The PDK used here is IHP SG13G2 with a modified .lib file: the timing, capacitance and power values were changed, while the .lef, .gds and wire RC files are unchanged. All results below are for the modified .lib, and differ from what the original PDK gives.

### config.mk
export PLATFORM = ihp-sg13g2
export DESIGN_NAME = fir_seq_mac
export DESIGN_NICKNAME = d
export VERILOG_FILES = /design/src/rtl/fir_seq_mac.sv
export SDC_FILE = /design/constraint.sdc
export NUM_CORES = 1
export LEC_CHECK = 0
export BUFFER_PORTS_ARGS = -buffer_cell sg13g2_buf_4
export CAP_MARGIN = 20
export CORE_MARGIN = 18
export CORE_UTILIZATION = 40
export CTS_BUF_LIST = sg13g2_buf_4 sg13g2_buf_8
export CTS_CLUSTER_SIZE = 6
export DETAILED_ROUTE_END_ITERATION = 10
export LIB_FILES = /design/modified/sg13g2_stdcell_typ_1p20V_25C.lib
export PLACE_DENSITY = 0.67
export SYNTH_ARGS = -nofsm -noshare
export SYNTH_HDL_FRONTEND = slang
export SYNTH_SLANG_ARGS = --single-unit
### constraint.sdc
create_clock -name CLK -period 10.83 [get_ports CLK]
set_input_delay 0.5415 -clock CLK [delete_from_list [all_inputs] [get_ports CLK]]
set_output_delay 0.5415 -clock CLK [all_outputs]
set_load 0.005 [all_outputs]
### src/rtl/fir_seq_mac.sv
// fir_seq_mac: handshaked TAPS-tap FIR filter sharing one multiplier across taps.
module fir_seq_mac #(
    parameter int DATA_W = 8,
    parameter int COEF_W = 8,
    parameter int TAPS = 3,
    localparam int OUT_W = DATA_W + COEF_W + $clog2(TAPS),
    localparam int ADDR_W = (TAPS > 2) ? $clog2(TAPS) : 1
) (
    input  logic              CLK,
    input  logic              RST,
    input  logic              IN_VALID,
    output logic              IN_READY,
    input  logic [DATA_W-1:0] IN_DATA,
    input  logic              COEF_WE,
    input  logic [ADDR_W-1:0] COEF_ADDR,
    input  logic [COEF_W-1:0] COEF_DATA,
    output logic              OUT_VALID,
    input  logic              OUT_READY,
    output logic [OUT_W-1:0]  OUT_DATA
);
    localparam int PROD_W = DATA_W + COEF_W;

    typedef enum logic [1:0] {IDLE, MAC, OUT} state_t;

    state_t            state, state_next;
    logic [DATA_W-1:0] x [TAPS];
    logic [COEF_W-1:0] coef [TAPS];
    logic [OUT_W-1:0]  acc;
    logic [OUT_W-1:0]  sum;
    logic [PROD_W-1:0] prod;
    logic [ADDR_W-1:0] idx;
    logic              last;
    logic              accept;
    logic              coef_wr;

    assign prod    = PROD_W'(coef[idx]) * PROD_W'(x[idx]);
    assign sum     = acc + OUT_W'(prod);
    assign last    = idx == ADDR_W'(TAPS - 1);
    assign accept  = IN_VALID && IN_READY;
    assign coef_wr = (state == IDLE) && COEF_WE && (32'(COEF_ADDR) < TAPS);

    always_ff @(posedge CLK or posedge RST) begin
        if (RST) state <= IDLE;
        else     state <= state_next;
    end

    always_comb begin
        state_next = (state == IDLE && IN_VALID)  ? MAC  :
                     (state == MAC  && last)      ? OUT  :
                     (state == OUT  && OUT_READY) ? IDLE : state;
    end

    always_comb begin
        IN_READY = (state == IDLE) && !RST;
    end

    always_ff @(posedge CLK or posedge RST) begin
        if (RST) begin
            for (int k = 0; k < TAPS; k++) begin
                x[k]    <= '0;
                coef[k] <= COEF_W'(k + 1);
            end
            acc       <= '0;
            idx       <= '0;
            OUT_VALID <= 1'b0;
            OUT_DATA  <= '0;
        end else begin
            // a write landing with an accept is visible to that sample's MAC pass
            if (coef_wr) coef[COEF_ADDR] <= COEF_DATA;
            if (accept) begin
                for (int k = TAPS - 1; k > 0; k--) x[k] <= x[k-1];
                x[0] <= IN_DATA;
                acc  <= '0;
                idx  <= '0;
            end
            if (state == MAC) begin
                acc <= sum;
                idx <= idx + 1'b1;
                if (last) begin
                    OUT_DATA  <= sum;
                    OUT_VALID <= 1'b1;
                end
            end
            if (state == OUT && OUT_READY) OUT_VALID <= 1'b0;
        end
    end
endmodule

### ihp-sg13g2_excerpts/config.mk
# Excerpt of ihp-sg13g2/config.mk
# A value set with ?= is a default, which the design's own settings replace.
export DONT_USE_CELLS += \
sg13g2_lgcp_1 \
sg13g2_sighold \
sg13g2_slgcp_1 \
sg13g2_dfrbp_2
export CORE_MARGIN ?= 17.5
export PLACE_DENSITY ?= 0.65
export MIN_ROUTING_LAYER    ?= Metal2
export MAX_ROUTING_LAYER    ?= Metal5
### ihp-sg13g2_excerpts/tech.lef
# Excerpt of ihp-sg13g2/lef/sg13g2_tech.lef
LAYER Metal1
  TYPE ROUTING ;
  DIRECTION HORIZONTAL ;
  PITCH 0.42 ;
  WIDTH 0.16 ;
END Metal1
LAYER Metal2
  TYPE ROUTING ;
  DIRECTION VERTICAL ;
  PITCH 0.48 ;
  WIDTH 0.20 ;
END Metal2
LAYER Metal3
  TYPE ROUTING ;
  DIRECTION HORIZONTAL ;
  PITCH 0.42 ;
  WIDTH 0.20 ;
END Metal3
LAYER Metal4
  TYPE ROUTING ;
  DIRECTION VERTICAL ;
  PITCH 0.48 ;
  WIDTH 0.20 ;
END Metal4
LAYER Metal5
  TYPE ROUTING ;
  DIRECTION HORIZONTAL ;
  PITCH 0.42 ;
  WIDTH 0.20 ;
END Metal5
# Excerpt of ihp-sg13g2/lef/sg13g2_stdcell.lef
SITE CoreSite
  CLASS CORE ;
  SIZE 0.48 BY 3.78 ;
END CoreSite
### ihp-sg13g2_excerpts/setRC.tcl
# Excerpt of ihp-sg13g2/setRC.tcl
# kohm/um and pF/um, for estimates until the routed wires are extracted.
set_layer_rc -layer Metal2 -resistance 2.53519E-03 -capacitance 1.69121E-04
set_layer_rc -layer Metal3 -resistance 1.54329E-03 -capacitance 1.82832E-04
set_layer_rc -layer Metal4 -resistance 6.31424E-04 -capacitance 1.66454E-04
set_layer_rc -layer Metal5 -resistance 6.84051E-04 -capacitance 8.57431E-05
set_wire_rc -signal -resistance 2.07259E-03 -capacitance 1.73072E-04
set_wire_rc -clock -resistance 2.48603E-03 -capacitance 1.44812E-04
### ihp-sg13g2_excerpts/modified/cells.lib
/* modified .lib (not the original values) */
/* An excerpt, not the whole library; the values are the modified ones that the flow read. It holds,
   for a selection of cell families, the type with the most instances after synthesis of run 1. Some
   cells of the worst setup path after layout of run 1 are included. Some of that path's arcs have
   their delay table, with only the index points near the path's slews and loads. Of an arc's
   conditions, only those that set its delay on the path are kept. Further tables are examples, with
   their first few index points only. Everything else is left out. */
/* /design/modified/sg13g2_stdcell_typ_1p20V_25C.lib (modified) */
library (sg13g2_stdcell_typ_1p20V_25C) {
  delay_model : table_lookup;
  capacitive_load_unit (1,pf);
  leakage_power_unit : "1pW";
  time_unit : "1ns";
  voltage_unit : "1V";
  nom_voltage : 1.2;
  power_lut_template (POWER_7x7ds1) {
    variable_1 : input_transition_time;
    variable_2 : total_output_net_capacitance;
  }
  lu_table_template (TIMING_DELAY_7x7ds1) {
    variable_1 : input_net_transition;
    variable_2 : total_output_net_capacitance;
  }
  power_lut_template (passive_POWER_7x1ds1) {
    variable_1 : input_transition_time;
  }
  cell (sg13g2_a21oi_1) {
    area : 9.072;
    cell_leakage_power : 123.635;
    pin (Y) {
      direction : "output";
      function : "!((A1*A2)+B1)";
      max_capacitance : 0.3;
    }
    pin (A1) {
      direction : "input";
      capacitance : 0.00280295;
    }
    pin (A2) {
      direction : "input";
      capacitance : 0.00283603;
    }
    pin (B1) {
      direction : "input";
      capacitance : 0.00267681;
    }
  }
  cell (sg13g2_a22oi_1) {
    area : 10.8486;
    pin (Y) {
      direction : "output";
      function : "!((A1*A2)+(B1*B2))";
      max_capacitance : 0.3;
      timing () {
        related_pin : "A1";
        timing_sense : negative_unate;
        timing_type : combinational;
        when : "(A2 * B1)";
        cell_fall (TIMING_DELAY_7x7ds1) {
          index_1 ("0.174, 0.3294, 0.6408");
          index_2 ("0.001, 0.0234, 0.039");
          values ( \
            "0.164958, 0.374693, 0.490715", \
            "0.21403, 0.476777, 0.611515", \
            "0.282589, 0.629904, 0.798854" \
          );
        }
      }
    }
    pin (A1) {
      direction : "input";
      capacitance : 0.00288636;
    }
    pin (A2) {
      direction : "input";
      capacitance : 0.00287899;
    }
    pin (B1) {
      direction : "input";
      capacitance : 0.00282522;
    }
    pin (B2) {
      direction : "input";
      capacitance : 0.00280431;
    }
  }
  cell (sg13g2_and2_1) {
    area : 9.072;
    cell_leakage_power : 211.919;
    pin (X) {
      direction : "output";
      function : "(A*B)";
      max_capacitance : 0.3;
    }
    pin (A) {
      direction : "input";
      capacitance : 0.00315277;
    }
    pin (B) {
      direction : "input";
      capacitance : 0.00314479;
    }
  }
  cell (sg13g2_and4_1) {
    area : 14.5152;
    pin (X) {
      direction : "output";
      function : "(A*B*C*D)";
      max_capacitance : 0.3;
      timing () {
        related_pin : "D";
        timing_sense : positive_unate;
        timing_type : combinational;
        cell_rise (TIMING_DELAY_7x7ds1) {
          index_1 ("0.6408, 1.263");
          index_2 ("0.001, 0.0234");
          values ( \
            "0.408277, 0.548777", \
            "0.502652, 0.663732" \
          );
        }
      }
    }
    pin (A) {
      direction : "input";
      capacitance : 0.00293851;
    }
    pin (B) {
      direction : "input";
      capacitance : 0.00309478;
    }
    pin (C) {
      direction : "input";
      capacitance : 0.00308908;
    }
    pin (D) {
      direction : "input";
      capacitance : 0.00309895;
    }
  }
  cell (sg13g2_buf_1) {
    area : 7.2576;
    cell_leakage_power : 180.92;
    pin (X) {
      direction : "output";
      function : "A";
      max_capacitance : 0.3;
      timing () {
        related_pin : "A";
        timing_sense : positive_unate;
        timing_type : combinational;
        cell_rise (TIMING_DELAY_7x7ds1) {
          index_1 ("0.0966, 0.174, 0.3294");
          index_2 ("0.001, 0.0234, 0.039, 0.0648, 0.108");
          values ( \
            "0.113675, 0.204442, 0.264239, 0.362625, 0.527483", \
            "0.14219, 0.233967, 0.29365, 0.392202, 0.556839", \
            "0.182084, 0.277704, 0.337275, 0.435382, 0.599826" \
          );
        }
      }
    }
    pin (A) {
      direction : "input";
      capacitance : 0.00285187;
    }
  }
  cell (sg13g2_dfrbpq_1) {
    area : 48.9888;
    cell_leakage_power : 980.191;
    pin (Q) {
      direction : "output";
      function : "IQ";
      max_capacitance : 0.3;
      timing () {
        related_pin : "CLK";
        timing_sense : non_unate;
        timing_type : rising_edge;
        cell_rise (TIMING_DELAY_7x7ds1) {
          index_1 ("0.0186, 0.0966");
          index_2 ("0.001, 0.0234, 0.039");
          values ( \
            "0.243847, 0.345627, 0.4132", \
            "0.302457, 0.405135, 0.472889" \
          );
        }
      }
    }
    pin (CLK) {
      direction : "input";
      capacitance : 0.00318513;
      internal_power () {
        rise_power (passive_POWER_7x1ds1) {
          index_1 ("0.0186, 0.0966, 0.174");
          values ( \
            "0.0122619, 0.0118332, 0.0118625" \
          );
        }
      }
    }
    pin (D) {
      direction : "input";
      capacitance : 0.00163256;
    }
    pin (RESET_B) {
      direction : "input";
      capacitance : 0.00584966;
    }
    ff (IQ,IQN) {
      clear : "RESET_B'";
      clocked_on : "CLK";
      next_state : "D";
    }
  }
  cell (sg13g2_inv_1) {
    area : 5.4432;
    cell_leakage_power : 88.8345;
    pin (Y) {
      direction : "output";
      function : "!(A)";
      max_capacitance : 0.3;
      timing () {
        related_pin : "A";
        timing_sense : negative_unate;
        timing_type : combinational;
        cell_fall (TIMING_DELAY_7x7ds1) {
          index_1 ("0.174, 0.3294");
          index_2 ("0.001, 0.0234, 0.039, 0.0648");
          values ( \
            "0.104846, 0.315942, 0.408038, 0.540505", \
            "0.133054, 0.421907, 0.540713, 0.70148" \
          );
        }
      }
    }
    pin (A) {
      direction : "input";
      capacitance : 0.00326889;
    }
  }
  cell (sg13g2_mux2_1) {
    area : 18.144;
    cell_leakage_power : 497.605;
    pin (X) {
      direction : "output";
      function : "(!S*A0)+(S*A1)";
      max_capacitance : 0.3;
      timing () {
        related_pin : "A0";
        timing_sense : positive_unate;
        timing_type : combinational;
        cell_rise (TIMING_DELAY_7x7ds1) {
          index_1 ("0.0186, 0.0966, 0.174");
          index_2 ("0.001, 0.0234, 0.039");
          values ( \
            "0.110423, 0.209128, 0.27117", \
            "0.16006, 0.25923, 0.321407", \
            "0.193837, 0.294255, 0.356633" \
          );
        }
      }
      internal_power () {
        related_pin : "S";
        rise_power (POWER_7x7ds1) {
          index_1 ("0.0186, 0.0966");
          index_2 ("0.001, 0.0234, 0.039");
          values ( \
            "0.00744295, 0.00775504, 0.00777759", \
            "0.00736805, 0.00766432, 0.00771221" \
          );
        }
      }
    }
    pin (A0) {
      direction : "input";
      capacitance : 0.00308641;
    }
    pin (A1) {
      direction : "input";
      capacitance : 0.00320192;
    }
    pin (S) {
      direction : "input";
      capacitance : 0.00560584;
    }
  }
  cell (sg13g2_nand2_1) {
    area : 7.2576;
    cell_leakage_power : 127.556;
    pin (Y) {
      direction : "output";
      function : "!(A*B)";
      max_capacitance : 0.3;
      timing () {
        related_pin : "A";
        timing_sense : negative_unate;
        timing_type : combinational;
        cell_rise (TIMING_DELAY_7x7ds1) {
          index_1 ("0.0186, 0.0966");
          index_2 ("0.001, 0.0234");
          values ( \
            "0.0372575, 0.142451", \
            "0.0716772, 0.212401" \
          );
        }
      }
    }
    pin (A) {
      direction : "input";
      capacitance : 0.00294365;
    }
    pin (B) {
      direction : "input";
      capacitance : 0.00303768;
    }
  }
  cell (sg13g2_nor2_1) {
    area : 7.2576;
    cell_leakage_power : 126.044;
    pin (Y) {
      direction : "output";
      function : "!(A+B)";
      max_capacitance : 0.3;
    }
    pin (A) {
      direction : "input";
      capacitance : 0.00352719;
    }
    pin (B) {
      direction : "input";
      capacitance : 0.00338611;
    }
  }
  cell (sg13g2_nor4_1) {
    area : 10.8864;
    pin (Y) {
      direction : "output";
      function : "!(A+B+C+D)";
      max_capacitance : 0.3;
      timing () {
        related_pin : "A";
        timing_sense : negative_unate;
        timing_type : combinational;
        cell_fall (TIMING_DELAY_7x7ds1) {
          index_1 ("0.3294, 0.6408, 1.263");
          index_2 ("0.001, 0.0234");
          values ( \
            "0.190052, 0.37539", \
            "0.257212, 0.515371", \
            "0.342733, 0.712647" \
          );
        }
      }
    }
    pin (A) {
      direction : "input";
      capacitance : 0.00346463;
    }
    pin (B) {
      direction : "input";
      capacitance : 0.00348348;
    }
    pin (C) {
      direction : "input";
      capacitance : 0.0034479;
    }
    pin (D) {
      direction : "input";
      capacitance : 0.0032858;
    }
  }
  cell (sg13g2_o21ai_1) {
    area : 9.072;
    cell_leakage_power : 134.238;
    pin (Y) {
      direction : "output";
      function : "!((A1+A2)*B1)";
      max_capacitance : 0.3;
      timing () {
        related_pin : "A2";
        timing_sense : negative_unate;
        timing_type : combinational;
        cell_rise (TIMING_DELAY_7x7ds1) {
          index_1 ("0.174, 0.3294, 0.6408, 1.263");
          index_2 ("0.001, 0.0234");
          values ( \
            "0.179094, 0.473212", \
            "0.228238, 0.579962", \
            "0.300769, 0.750399", \
            "0.405948, 0.994658" \
          );
        }
      }
    }
    pin (A1) {
      direction : "input";
      capacitance : 0.00424815;
    }
    pin (A2) {
      direction : "input";
      capacitance : 0.00420916;
    }
    pin (B1) {
      direction : "input";
      capacitance : 0.00404413;
    }
  }
  cell (sg13g2_or3_1) {
    area : 12.7008;
    cell_leakage_power : 229.215;
    pin (X) {
      direction : "output";
      function : "(A+B+C)";
      max_capacitance : 0.3;
    }
    pin (A) {
      direction : "input";
      capacitance : 0.00225698;
    }
    pin (B) {
      direction : "input";
      capacitance : 0.00219904;
    }
    pin (C) {
      direction : "input";
      capacitance : 0.00209068;
    }
  }
  cell (sg13g2_or4_1) {
    area : 14.5152;
    pin (X) {
      direction : "output";
      function : "(A+B+C+D)";
      max_capacitance : 0.3;
      timing () {
        related_pin : "A";
        timing_sense : positive_unate;
        timing_type : combinational;
        cell_fall (TIMING_DELAY_7x7ds1) {
          index_1 ("0.0966, 0.174, 0.3294, 0.6408");
          index_2 ("0.001, 0.0234");
          values ( \
            "0.289014, 0.40726", \
            "0.314703, 0.433801", \
            "0.353023, 0.475049", \
            "0.405109, 0.53368" \
          );
        }
      }
    }
    pin (A) {
      direction : "input";
      capacitance : 0.00225143;
    }
    pin (B) {
      direction : "input";
      capacitance : 0.00217252;
    }
    pin (C) {
      direction : "input";
      capacitance : 0.00214402;
    }
    pin (D) {
      direction : "input";
      capacitance : 0.00207259;
    }
  }
  cell (sg13g2_xnor2_1) {
    area : 14.5152;
    cell_leakage_power : 204.505;
    pin (Y) {
      direction : "output";
      function : "!(A^B)";
      max_capacitance : 0.3;
      timing () {
        related_pin : "B";
        timing_sense : non_unate;
        timing_type : combinational;
        cell_fall (TIMING_DELAY_7x7ds1) {
          index_1 ("0.0186, 0.0966, 0.174");
          index_2 ("0.0234, 0.039, 0.0648");
          values ( \
            "0.193236, 0.283521, 0.432467", \
            "0.244729, 0.336217, 0.485879", \
            "0.288602, 0.384336, 0.535924" \
          );
        }
      }
      internal_power () {
        related_pin : "B";
        rise_power (POWER_7x7ds1) {
          index_1 ("0.0186, 0.0966");
          index_2 ("0.001, 0.0234");
          values ( \
            "0.00509098, 0.00506982", \
            "0.00487518, 0.00497608" \
          );
        }
      }
    }
    pin (A) {
      direction : "input";
      capacitance : 0.0062964;
    }
    pin (B) {
      direction : "input";
      capacitance : 0.00569891;
    }
  }
}
# results with the modified .lib
* Cells and area after synthesis of run 1, for the excerpt's cell types *
instances and area
  library cell      number  total area (um2)
  nand2_1           147     1066.9
  o21ai_1           104     943.5
  dfrbpq_1          89      4360.0
  xnor2_1           80      1161.2
  mux2_1            79      1433.4
  nor2_1            79      573.4
  a21oi_1           56      508.0
  buf_1             56      406.4
  a22oi_1           43      466.5
  and2_1            31      281.2
  inv_1             24      130.6
  or3_1             18      228.6
  nor4_1            8       87.1
  and4_1            6       87.1
  or4_1             2       29.0
  other types (20)  274     3131.7
  all cells         1096    14894.6

* Cell delays on the worst setup path of the routed design of run 1 *
With extracted wires. A load is pins plus wire; the timer also models wire resistance, so a delay can differ from the table's value at that load.

start of the path
  path kind = register to register
  clock arrival at the launching flip-flop = 0.3647 ns

arc by arc
  library cell  pins    edge in and out  input wire delay (ns)  slew at the input (ns)  load capacitance (pF)  cell delay (ns)
  dfrbpq_1      CLK->Q  rise->rise       0.0000                 0.0466                  0.0179                 0.3417
  buf_1         A->X    rise->rise       0.0001                 0.1252                  0.0408                 0.2816
  inv_1         A->Y    rise->fall       0.0003                 0.2347                  0.0264                 0.3771
  a22oi_1       B2->Y   fall->rise       0.0002                 0.2674                  0.0446                 0.7099
  a21oi_1       B1->Y   rise->fall       0.0017                 0.6888                  0.0382                 0.6264
  o21ai_1       A2->Y   fall->rise       0.0005                 0.4660                  0.0086                 0.3933
  a22oi_1       A2->Y   rise->fall       0.0001                 0.3066                  0.0104                 0.3093
  o21ai_1       A2->Y   fall->rise       0.0001                 0.2102                  0.0141                 0.3698
  buf_1         A->X    rise->rise       0.0002                 0.3120                  0.0354                 0.3183
  o21ai_1       B1->Y   rise->fall       0.0005                 0.2069                  0.0075                 0.1766
  a221oi_1      B2->Y   fall->rise       0.0000                 0.1415                  0.0287                 0.6841
  and4_1        D->X    rise->rise       0.0004                 0.7021                  0.0064                 0.4520
  xnor2_1       B->Y    rise->fall       0.0001                 0.0914                  0.0317                 0.2896
  a221oi_1      B2->Y   fall->rise       0.0002                 0.3299                  0.0178                 0.6148
  nor4_1        A->Y    rise->fall       0.0004                 0.5121                  0.0045                 0.2653
  nor2_1        A->Y    fall->rise       0.0000                 0.1922                  0.0250                 0.4062
  a22oi_1       A1->Y   rise->fall       0.0006                 0.3730                  0.0040                 0.2611
  or4_1         A->X    fall->fall       0.0000                 0.1832                  0.0083                 0.3557
  a21o_1        A2->X   fall->fall       0.0001                 0.0782                  0.0026                 0.2209

end of the path
  data arrival time = 7.8240 ns
  required time = 11.0204 ns
  setup slack = 3.1964 ns

# results with the modified .lib
==> impl_metrics.ini, run 1 <==
[yosys]
synth-seq-cells = 89
netlist_area_um2 = 14900
yosysTopAreaCellShare_pct = 29.3
yosysUniqueCellTypes = 35
synthTopCellsByArea = dfrbpq_1 (29%), mux2_1 (9.6%), xnor2_1 (7.8%)
syn_inst = 1096
synth_nets = 1119
ys_seq_area_share_pct = 29.3
yosys_warnings = 1
synth_top_area_cell = dfrbpq_1
avgSynthCellArea_um2 = 13.6

[global_route]
first_global_vias = 7793
grt_use_metal4_pct = 0.150
grt_use_metal3_pct = 13.4
overflow = 0
grt_max_degree = 17
metal2_usage_pct = 17.6
grtUsageTotal_pct = 7.67
grt_pass1_wl_um = 47600
busiest_layer = Metal2
antenna_found_initial = 0

[cells_and_area]
ff_latch_area_um2 = 4360
diodes = 0
multi_input_area_um2 = 9660
drive_above_1_share_pct = 6.03
finalNonFillerCells = 1145
finalNetCount = 1163
fill_cells = 2310
area_delta_synth_final_pct = 5.42

[routing]
first_pass_iters = 5
drtIter0Drc = 416
via_count = 7729
drt-total-wl_um = 29900
wl_per_cell_um = 26.1
viasPerCell = 6.75
drc = 0
antenna_left = 0

[worst_setup_path]
path_class = register to register
r2r-start = idx[0]$_DFFE_PP0P_
cp.arrival_ns = 7.82
start_kind = register
path_cells = buf_1 -> inv_1 -> a22oi_1 -> a21oi_1 -> o21ai_1 -> a22oi_1 -> o21ai_1 -> buf_1 -> o21ai_1 -> a221oi_1 -> and4_1 -> xnor2_1 -> a221oi_1 -> nor4_1 -> nor2_1 -> a22oi_1 -> or4_1 -> a21o_1
critPathTopFamily = compound AO/OA/AOI/OAI gates
critPathMaxFanout = 8
cp_data_required_time_ns = 11.02
cpMaxStageDelayCell = a22oi_1
cpPeakStageDelay_ns = 0.71
startpoint = idx[0]$_DFFE_PP0P_
r2r_setup_slack_ns = 3.20
crit_buf_inv = 3
worstSetupEndpointType = register

[clocking]
clock-sinks = 89
cts_setup_buffers = 0
postCtsHoldBufs = 0
root_buffer = buf_8
htree_levels = 4
clk_latency_ns = 0.37
cts_buffers = 17
cts_tree = built
clock_tree.buffer_depth = 2
clk_pin_slew_ns = 0.06
cts.repair.resized = 0

[floorplan]
io_pins = 43
fp.coreArea_um2 = 36400
die_area_um2 = 52400
die_x_um = 229
initial_core_util_pct = 40.9
tap_cells = 0
rows = 50
die_h_um = 229

[timing]
clock.fmax_mhz = 131
hold_viol_final = 0
setup_violations = 0
tns_ns = 0
period_share_pct = 70.5
rsz0062_at_grt = false
worstMarginPinSlew_ns = 1.04
maxSlewViolCount = 0
period_needed_ns = 7.63
slew_headroom_pct = 58.3
skew_ns = 0.0152
drv_fanout = 1

[placed_design]
io_buffers = 42
gp_congestion = 0.485
placed_cells = 1121
hpwl_um = 24200

[min_path]
worstHoldStart = COEF_DATA[0]
hp-class = input port to register

[outcome]
violations = fanout limit
outcome = finished with violations

[run]
cap_viol_max_count = 0
-- Yosys cell counts --
| cell type | n |
|---|---|
| dfrbpq_1 | 89 |
| nor2b_1 | 25 |
| a221oi_1 | 29 |
| nand2_1 | 147 |
| nor4_1 | 8 |
| nand3b_1 | 6 |
| nor3_1 | 23 |
| nor2_2 | 1 |
| mux2_1 | 79 |
| nand2b_2 | 1 |
| and4_1 | 6 |
| and3_1 | 12 |
| xnor2_1 | 80 |
| or4_1 | 2 |
| nor2_1 | 79 |
| a21oi_1 | 56 |
| o21ai_1 | 104 |
| and2_1 | 31 |
| nor2b_2 | 2 |
| or2_1 | 13 |
| a21o_1 | 35 |
| buf_2 | 23 |
| or3_1 | 18 |
| nor3_2 | 1 |
| inv_1 | 24 |
| buf_1 | 56 |
| buf_4 | 6 |
| a21oi_2 | 4 |
| xor2_1 | 26 |
| a22oi_1 | 43 |
| nand3_1 | 22 |
| buf_8 | 2 |
| nor4_2 | 1 |
| nand2b_1 | 22 |
| nand4_1 | 20 |
-- per-layer routing --
metal,up-vias,part of all wire (%),wire [µm]
Metal1,3983,-,-
Metal2,3562,49,14700
Metal3,184,47,14200
Metal4,0,3.4,1020
Metal5,-,0,0
-- flip-flops by register name (all words and copies together) (netlist names) --
register / count
coef: 24
idx: 2
state: 2
OUT_DATA: 18
acc: 18
OUT_VALID: 1
x: 24
-- metrics by stage --
step                hold slack, ns  util [%]  setup slack (ns)  instance area, µm²
floorplan                    0.454         -              5.43               14900
global placement             0.477      42.0              3.59               15300
detailed placement           0.487      42.0              3.35               15300
CTS                          0.404      43.2              3.28               15700
global route                 0.397      43.2              2.70               15700
finish                       0.437      43.2              3.20               15700
-- cell families after synthesis --
logic type / count (synthesis) / share of synthesized area, %
simple gates: 440 / 25.8
compound gates: 271 / 19.1
buf+inv: 111 / 5.91
xor+xnor: 106 / 10.3
flops: 89 / 29.3
mux: 79 / 9.62
-- final cells by class --
class                   instances  share of cell area [%]
repair buffers                112                    7.12
multi-input cells             896                    61.5
clock buffers                  17                    2.55
clock inverters                 7                   0.243
inverters                      24                   0.832
flip-flops and latches         89                    27.8
-- cells in the final DEF, fill, tap and decap left out, types with 35 or more instances in the layout --
cell type and count:
o21ai_1 104, dfrbpq_1 89, a22oi_1 43, nor2_1 79, a21o_1 35, xnor2_1 80, buf_1 70, buf_4 42
mux2_1 79, a21oi_1 56, nand2_1 147
-- worst reg2reg max path, delay by kind of cell (launching register included) --
family	cells	stage delay, ns
compound gates	10	4.37
xor+xnor	1	0.29
buf+inv	3	0.98
flops	1	0.34
simple gates	4	1.49
-- worst paths after layout --
check                      depth (start not counted)                        to
max in group asynchronous                          7       coef[8]$_DFFE_PP0P_
min in group asynchronous                          2   OUT_DATA[0]$_DFFE_PP0P_
hold reg to reg                                    2  OUT_DATA[11]$_DFFE_PP0P_
hold / removal                                     2      coef[16]$_DFFE_PP1P_
setup reg to reg                                  18       acc[16]$_DFFE_PP0P_
setup / recovery                                  18       acc[16]$_DFFE_PP0P_
Power of run 1 is not shown: default switching activity piles up to over one toggle a cycle in this logic, so the estimate is an artifact.
==> run 2: changes to the inputs <==
clock period = 7.7 ns   (was 10.83 ns; I/O delays follow)
# results with the modified .lib
==> impl_metrics.ini, run 2 (synthesis gave the netlist of run 1 again) <==
[worst_setup_path]
cp.arrival_ns = 7.26
path_class = register to register
ff2ff_path_depth = 19
r2r_setup_slack_ns = 0.61
cp_data_required_time_ns = 7.87
start_kind = register
critPathMaxFanout = 8
worstSetupEndpointType = register
r2r-start = idx[1]$_DFFE_PP0P_
reg2reg_to = acc[16]$_DFFE_PP0P_

[routing]
first_pass_iters = 4
wl_per_cell_um = 26.4
antenna_left = 0
drtIter0Drc = 370
drt-total-wl_um = 30200
drc = 0
via_count = 7771
viasPerCell = 6.78

[global_route]
overflow = 0
grt_pass1_wl_um = 48100
grt_max_degree = 17
first_global_vias = 7756
grtUsageTotal_pct = 7.72
antenna_found_initial = 0

[floorplan]
fp.coreArea_um2 = 36400
die_x_um = 229
initial_core_util_pct = 40.9
die_h_um = 229
rows = 50
io_pins = 43
tap_cells = 0
die_area_um2 = 52400

[timing]
tns_ns = 0
maxSlewViolCount = 0
period_needed_ns = 7.09
clock.fmax_mhz = 141
skew_ns = 0.00800
worstMarginPinSlew_ns = 0.988
fin_ws_ns = 0.610
setup_violations = 0
drv_fanout = 1
hold_viol_final = 0
slew_headroom_pct = 60.6
period_share_pct = 92.1
rsz0062_at_grt = false

[clocking]
postCtsHoldBufs = 0
htree_levels = 4
clock_tree.buffer_depth = 2
clk_pin_slew_ns = 0.05
cts_setup_buffers = 0
cts_buffers = 17
cts_tree = built
clk_latency_ns = 0.37
root_buffer = buf_8
clock-sinks = 89
cts.repair.resized = 0

[placed_design]
gp_congestion = 0.481
pre_cts_ws_ns = 0.415
io_buffers = 42
hpwl_um = 24600

[cells_and_area]
final_cell_mix = nand2_1 (147), o21ai_1 (104), dfrbpq_1 (89), xnor2_1 (80)
fill_cells = 2292
ff_latch_area_um2 = 4360
reg_top3 = coef x24, x x24
final_common_cell = nand2_1
diodes = 0
multi_input_area_um2 = 9660
finalNetCount = 1165
drive_above_1_share_pct = 6.19
area_delta_synth_final_pct = 5.54

[min_path]
hp-class = input port to register
hold_path_depth = 2
worstHoldStart = OUT_READY
hold_end = state[1]$_DFFE_PP0P_

[outcome]
outcome = finished with violations
violations = fanout limit

[run]
cap_viol_max_count = 0
run 2: changes by cell type in the layout (fill, tap and decap cells not counted), sizes merged:
cell / delta
buf: +2
run 2: worst max-delay path by stage:
stage | startpoint | endpoint | slack (ns)
floorplan | idx[1]$_DFFE_PP0P_ | acc[15]$_DFFE_PP0P_ | 2.30
global placement | idx[1]$_DFFE_PP0P_ | acc[16]$_DFFE_PP0P_ | 0.68
detailed placement | idx[1]$_DFFE_PP0P_ | acc[16]$_DFFE_PP0P_ | 0.41
CTS | idx[1]$_DFFE_PP0P_ | acc[16]$_DFFE_PP0P_ | 0.35
global route | idx[1]$_DFFE_PP0P_ | OUT_DATA[17]$_DFFE_PP0P_ | 0.01
finish | idx[1]$_DFFE_PP0P_ | acc[16]$_DFFE_PP0P_ | 0.61
run 2: through the flow:
| stage | util, % | hold WS [ns] | area [µm²] | cells |
|---|---|---|---|---|
| after floorplan | - | 0.454 | 14900 | 1096 |
| after global placement | 42.0 | 0.482 | 15300 | 1121 |
| after detailed placement | 42.0 | 0.491 | 15300 | 1121 |
| after CTS | 43.2 | 0.228 | 15700 | 1145 |
| after global routing | 43.2 | 0.231 | 15700 | 1147 |
| final | 43.2 | 0.260 | 15700 | 1147 |
run 2: area by class of cell:
type                            instances  area share [%]
Clock inverter                          7           0.242
Clock buffer                           17            2.55
Multi-Input combinational cell        896            61.4
Inverter                               24           0.831
Sequential cell                        89            27.7
Timing Repair Buffer                  114            7.22
run 2: per-layer routing:
layer / GRT usage (%) / wire length, µm / vias to the layer above
Metal2: 18.1 / 15000 / 3593
Metal4: 0.0669 / 1180 / 4
Metal1: - / - / 3993
Metal3: 13.2 / 14100 / 181
Metal5: 0 / 29 / -
run 2: worst max-delay path: stages, from the launching register on:
cell      delay (ns)
dfrbpq_1        0.38
buf_1           0.29
buf_2           0.26
mux2_1          0.27
a22oi_1         0.41
a21oi_1         0.52
o21ai_1         0.39
a22oi_1         0.31
o21ai_1         0.61
nor2_1          0.25
a221oi_1        0.37
buf_2           0.22
and4_1          0.27
xnor2_1         0.27
a221oi_1        0.60
nor4_1          0.27
nor2_1          0.39
a22oi_1         0.25
or4_1           0.35
a21o_1          0.22
Power of run 2 is left out for the same reason.
==> run 3: changes to the inputs <==
CORE_MARGIN = 20   (was 18)
MAX_ROUTING_LAYER = Metal4   (was not set)
# results with the modified .lib
==> impl_metrics.ini, run 3 (synthesis gave the netlist of run 1 again) <==
[outcome]
outcome = finished with violations
violations = fanout limit

[run]
cap_viol_max_count = 0

[routing]
antenna_left = 0
wl_per_cell_um = 25.7
via_count = 7811
drt-total-wl_um = 29700
first_pass_iters = 5
drc = 0
viasPerCell = 6.76
drtIter0Drc = 433

[timing]
tns_ns = 0
worstMarginPinSlew_ns = 0.946
setup_violations = 0
hold_viol_final = 0
clock.fmax_mhz = 143
period_needed_ns = 7.00
skew_ns = 0.00936
slew_headroom_pct = 62.3
rsz0062_at_grt = false
period_share_pct = 90.9
drv_fanout = 1
maxSlewViolCount = 0

[placed_design]
io_buffers = 42
gp_congestion = 0.631
hpwl_um = 24500

[cells_and_area]
drive_above_1_share_pct = 6.14
multi_input_area_um2 = 9660
diodes = 0
ff_latch_area_um2 = 4360
finalNetCount = 1174
reg_top3 = coef x24, x x24
area_delta_synth_final_pct = 5.98
final_common_cell = nand2_1
fill_cells = 2268
final_cell_mix = nand2_1 (147), o21ai_1 (104), dfrbpq_1 (89), xnor2_1 (80)

[worst_setup_path]
start_kind = register
path_common_cell = a22oi_1
startpoint = idx[1]$_DFFE_PP0P_
worstSetupEndpointType = register
path_cells = buf_1 -> buf_1 -> mux2_1 -> a22oi_1 -> nor2_1 -> o21ai_1 -> and3_1 -> nor4_1 -> nor4_2 -> xor2_1 -> o21ai_1 -> a22oi_1 -> or3_1 -> a221oi_1 -> nor4_1 -> nor2_1 -> a22oi_1 -> or4_1 -> a21o_1
path_class = register to register
cp_data_required_time_ns = 7.87
critPathMaxFanout = 8
cpMaxStageDelayCell = o21ai_1
r2r-start = idx[1]$_DFFE_PP0P_
cpPeakStageDelay_ns = 0.53
cp.arrival_ns = 7.17

[floorplan]
die_area_um2 = 54300
die_x_um = 233
initial_core_util_pct = 40.9
rows = 50
tap_cells = 0
die_h_um = 233
io_pins = 43
fp.coreArea_um2 = 36400

[clocking]
root_buffer = buf_8
cts_tree = built
clock-sinks = 89
cts_buffers = 17
clk_latency_ns = 0.37
clk_pin_slew_ns = 0.05
htree_levels = 4
clock_tree.buffer_depth = 2

[global_route]
grt_max_degree = 17
grt_pass1_wl_um = 47200
grtUsageTotal_pct = 10.0
first_global_vias = 7717
overflow = 0
antenna_found_initial = 0

[min_path]
worstHoldStart = COEF_DATA[0]
hp-class = input port to register
run 3: changes by cell type in the layout (fill, tap and decap cells not counted), sizes merged:
cell  before  now
buf      131  140
run 3: worst paths after layout:
path | cells after the start | slack (ns) | endpoint
hold reg to reg | 2 | 0.50 | OUT_DATA[12]$_DFFE_PP0P_
max in group asynchronous | 6 | 5.23 | acc[7]$_DFFE_PP0P_
setup reg to reg | 19 | 0.70 | acc[16]$_DFFE_PP0P_
hold / removal | 2 | 0.26 | coef[16]$_DFFE_PP1P_
setup / recovery | 19 | 0.70 | acc[16]$_DFFE_PP0P_
min in group asynchronous | 2 | 0.77 | acc[1]$_DFFE_PP0P_
run 3: critical path: cells and delay by family (launching register included):
family | cells | cell delay [ns]
AOI/OAI and AO/OA | 7 | 2.49
xor gates and xnor gates | 1 | 0.40
buffers and inverters | 2 | 0.55
DFF | 1 | 0.44
muxes | 1 | 0.32
and+or+nand+nor | 8 | 2.58
run 3: through the flow:
step	instance area [µm²]	worst slack, ns	instances	hold WS (ns)	utilization (%)
2_1_floorplan	14900	2.30	1096	0.454	-
5_1_grt	15800	0.0118	1156	0.213	43.4
3_3_place_gp	15300	0.771	1123	0.479	42.0
6_report	15800	0.702	1156	0.258	43.4
3_5_place_dp	15300	0.451	1123	0.491	42.0
4_1_cts	15700	0.402	1147	0.237	43.2
run 3: area by class of cell:
type	instances	share of cell area (%)
repair buffers	123	7.61
clock inverters	7	0.241
inverters	24	0.827
clock buffers	17	2.54
flip-flops and latches	89	27.6
multi-input cells	896	61.2
run 3: repair_timing:
| action | 4_1_cts | 5_1_grt |
|---|---|---|
| setup buffers | 0 | 9 |
| setup endpoints to repair | 0 | 9 |
| resized for setup | 0 | 0 |
| hold buffers | 0 | 0 |
run 3: layer usage:
| layer | global-route usage (%) | vias up | wire length, µm |
|---|---|---|---|
| Metal1 | - | 4015 | - |
| Metal2 | 17.2 | 3589 | 14500 |
| Metal3 | 12.2 | 207 | 13900 |
| Metal4 | 0.153 | 0 | 1320 |
| Metal5 | - | - | 0 |
Power of run 3 is left out for the same reason.
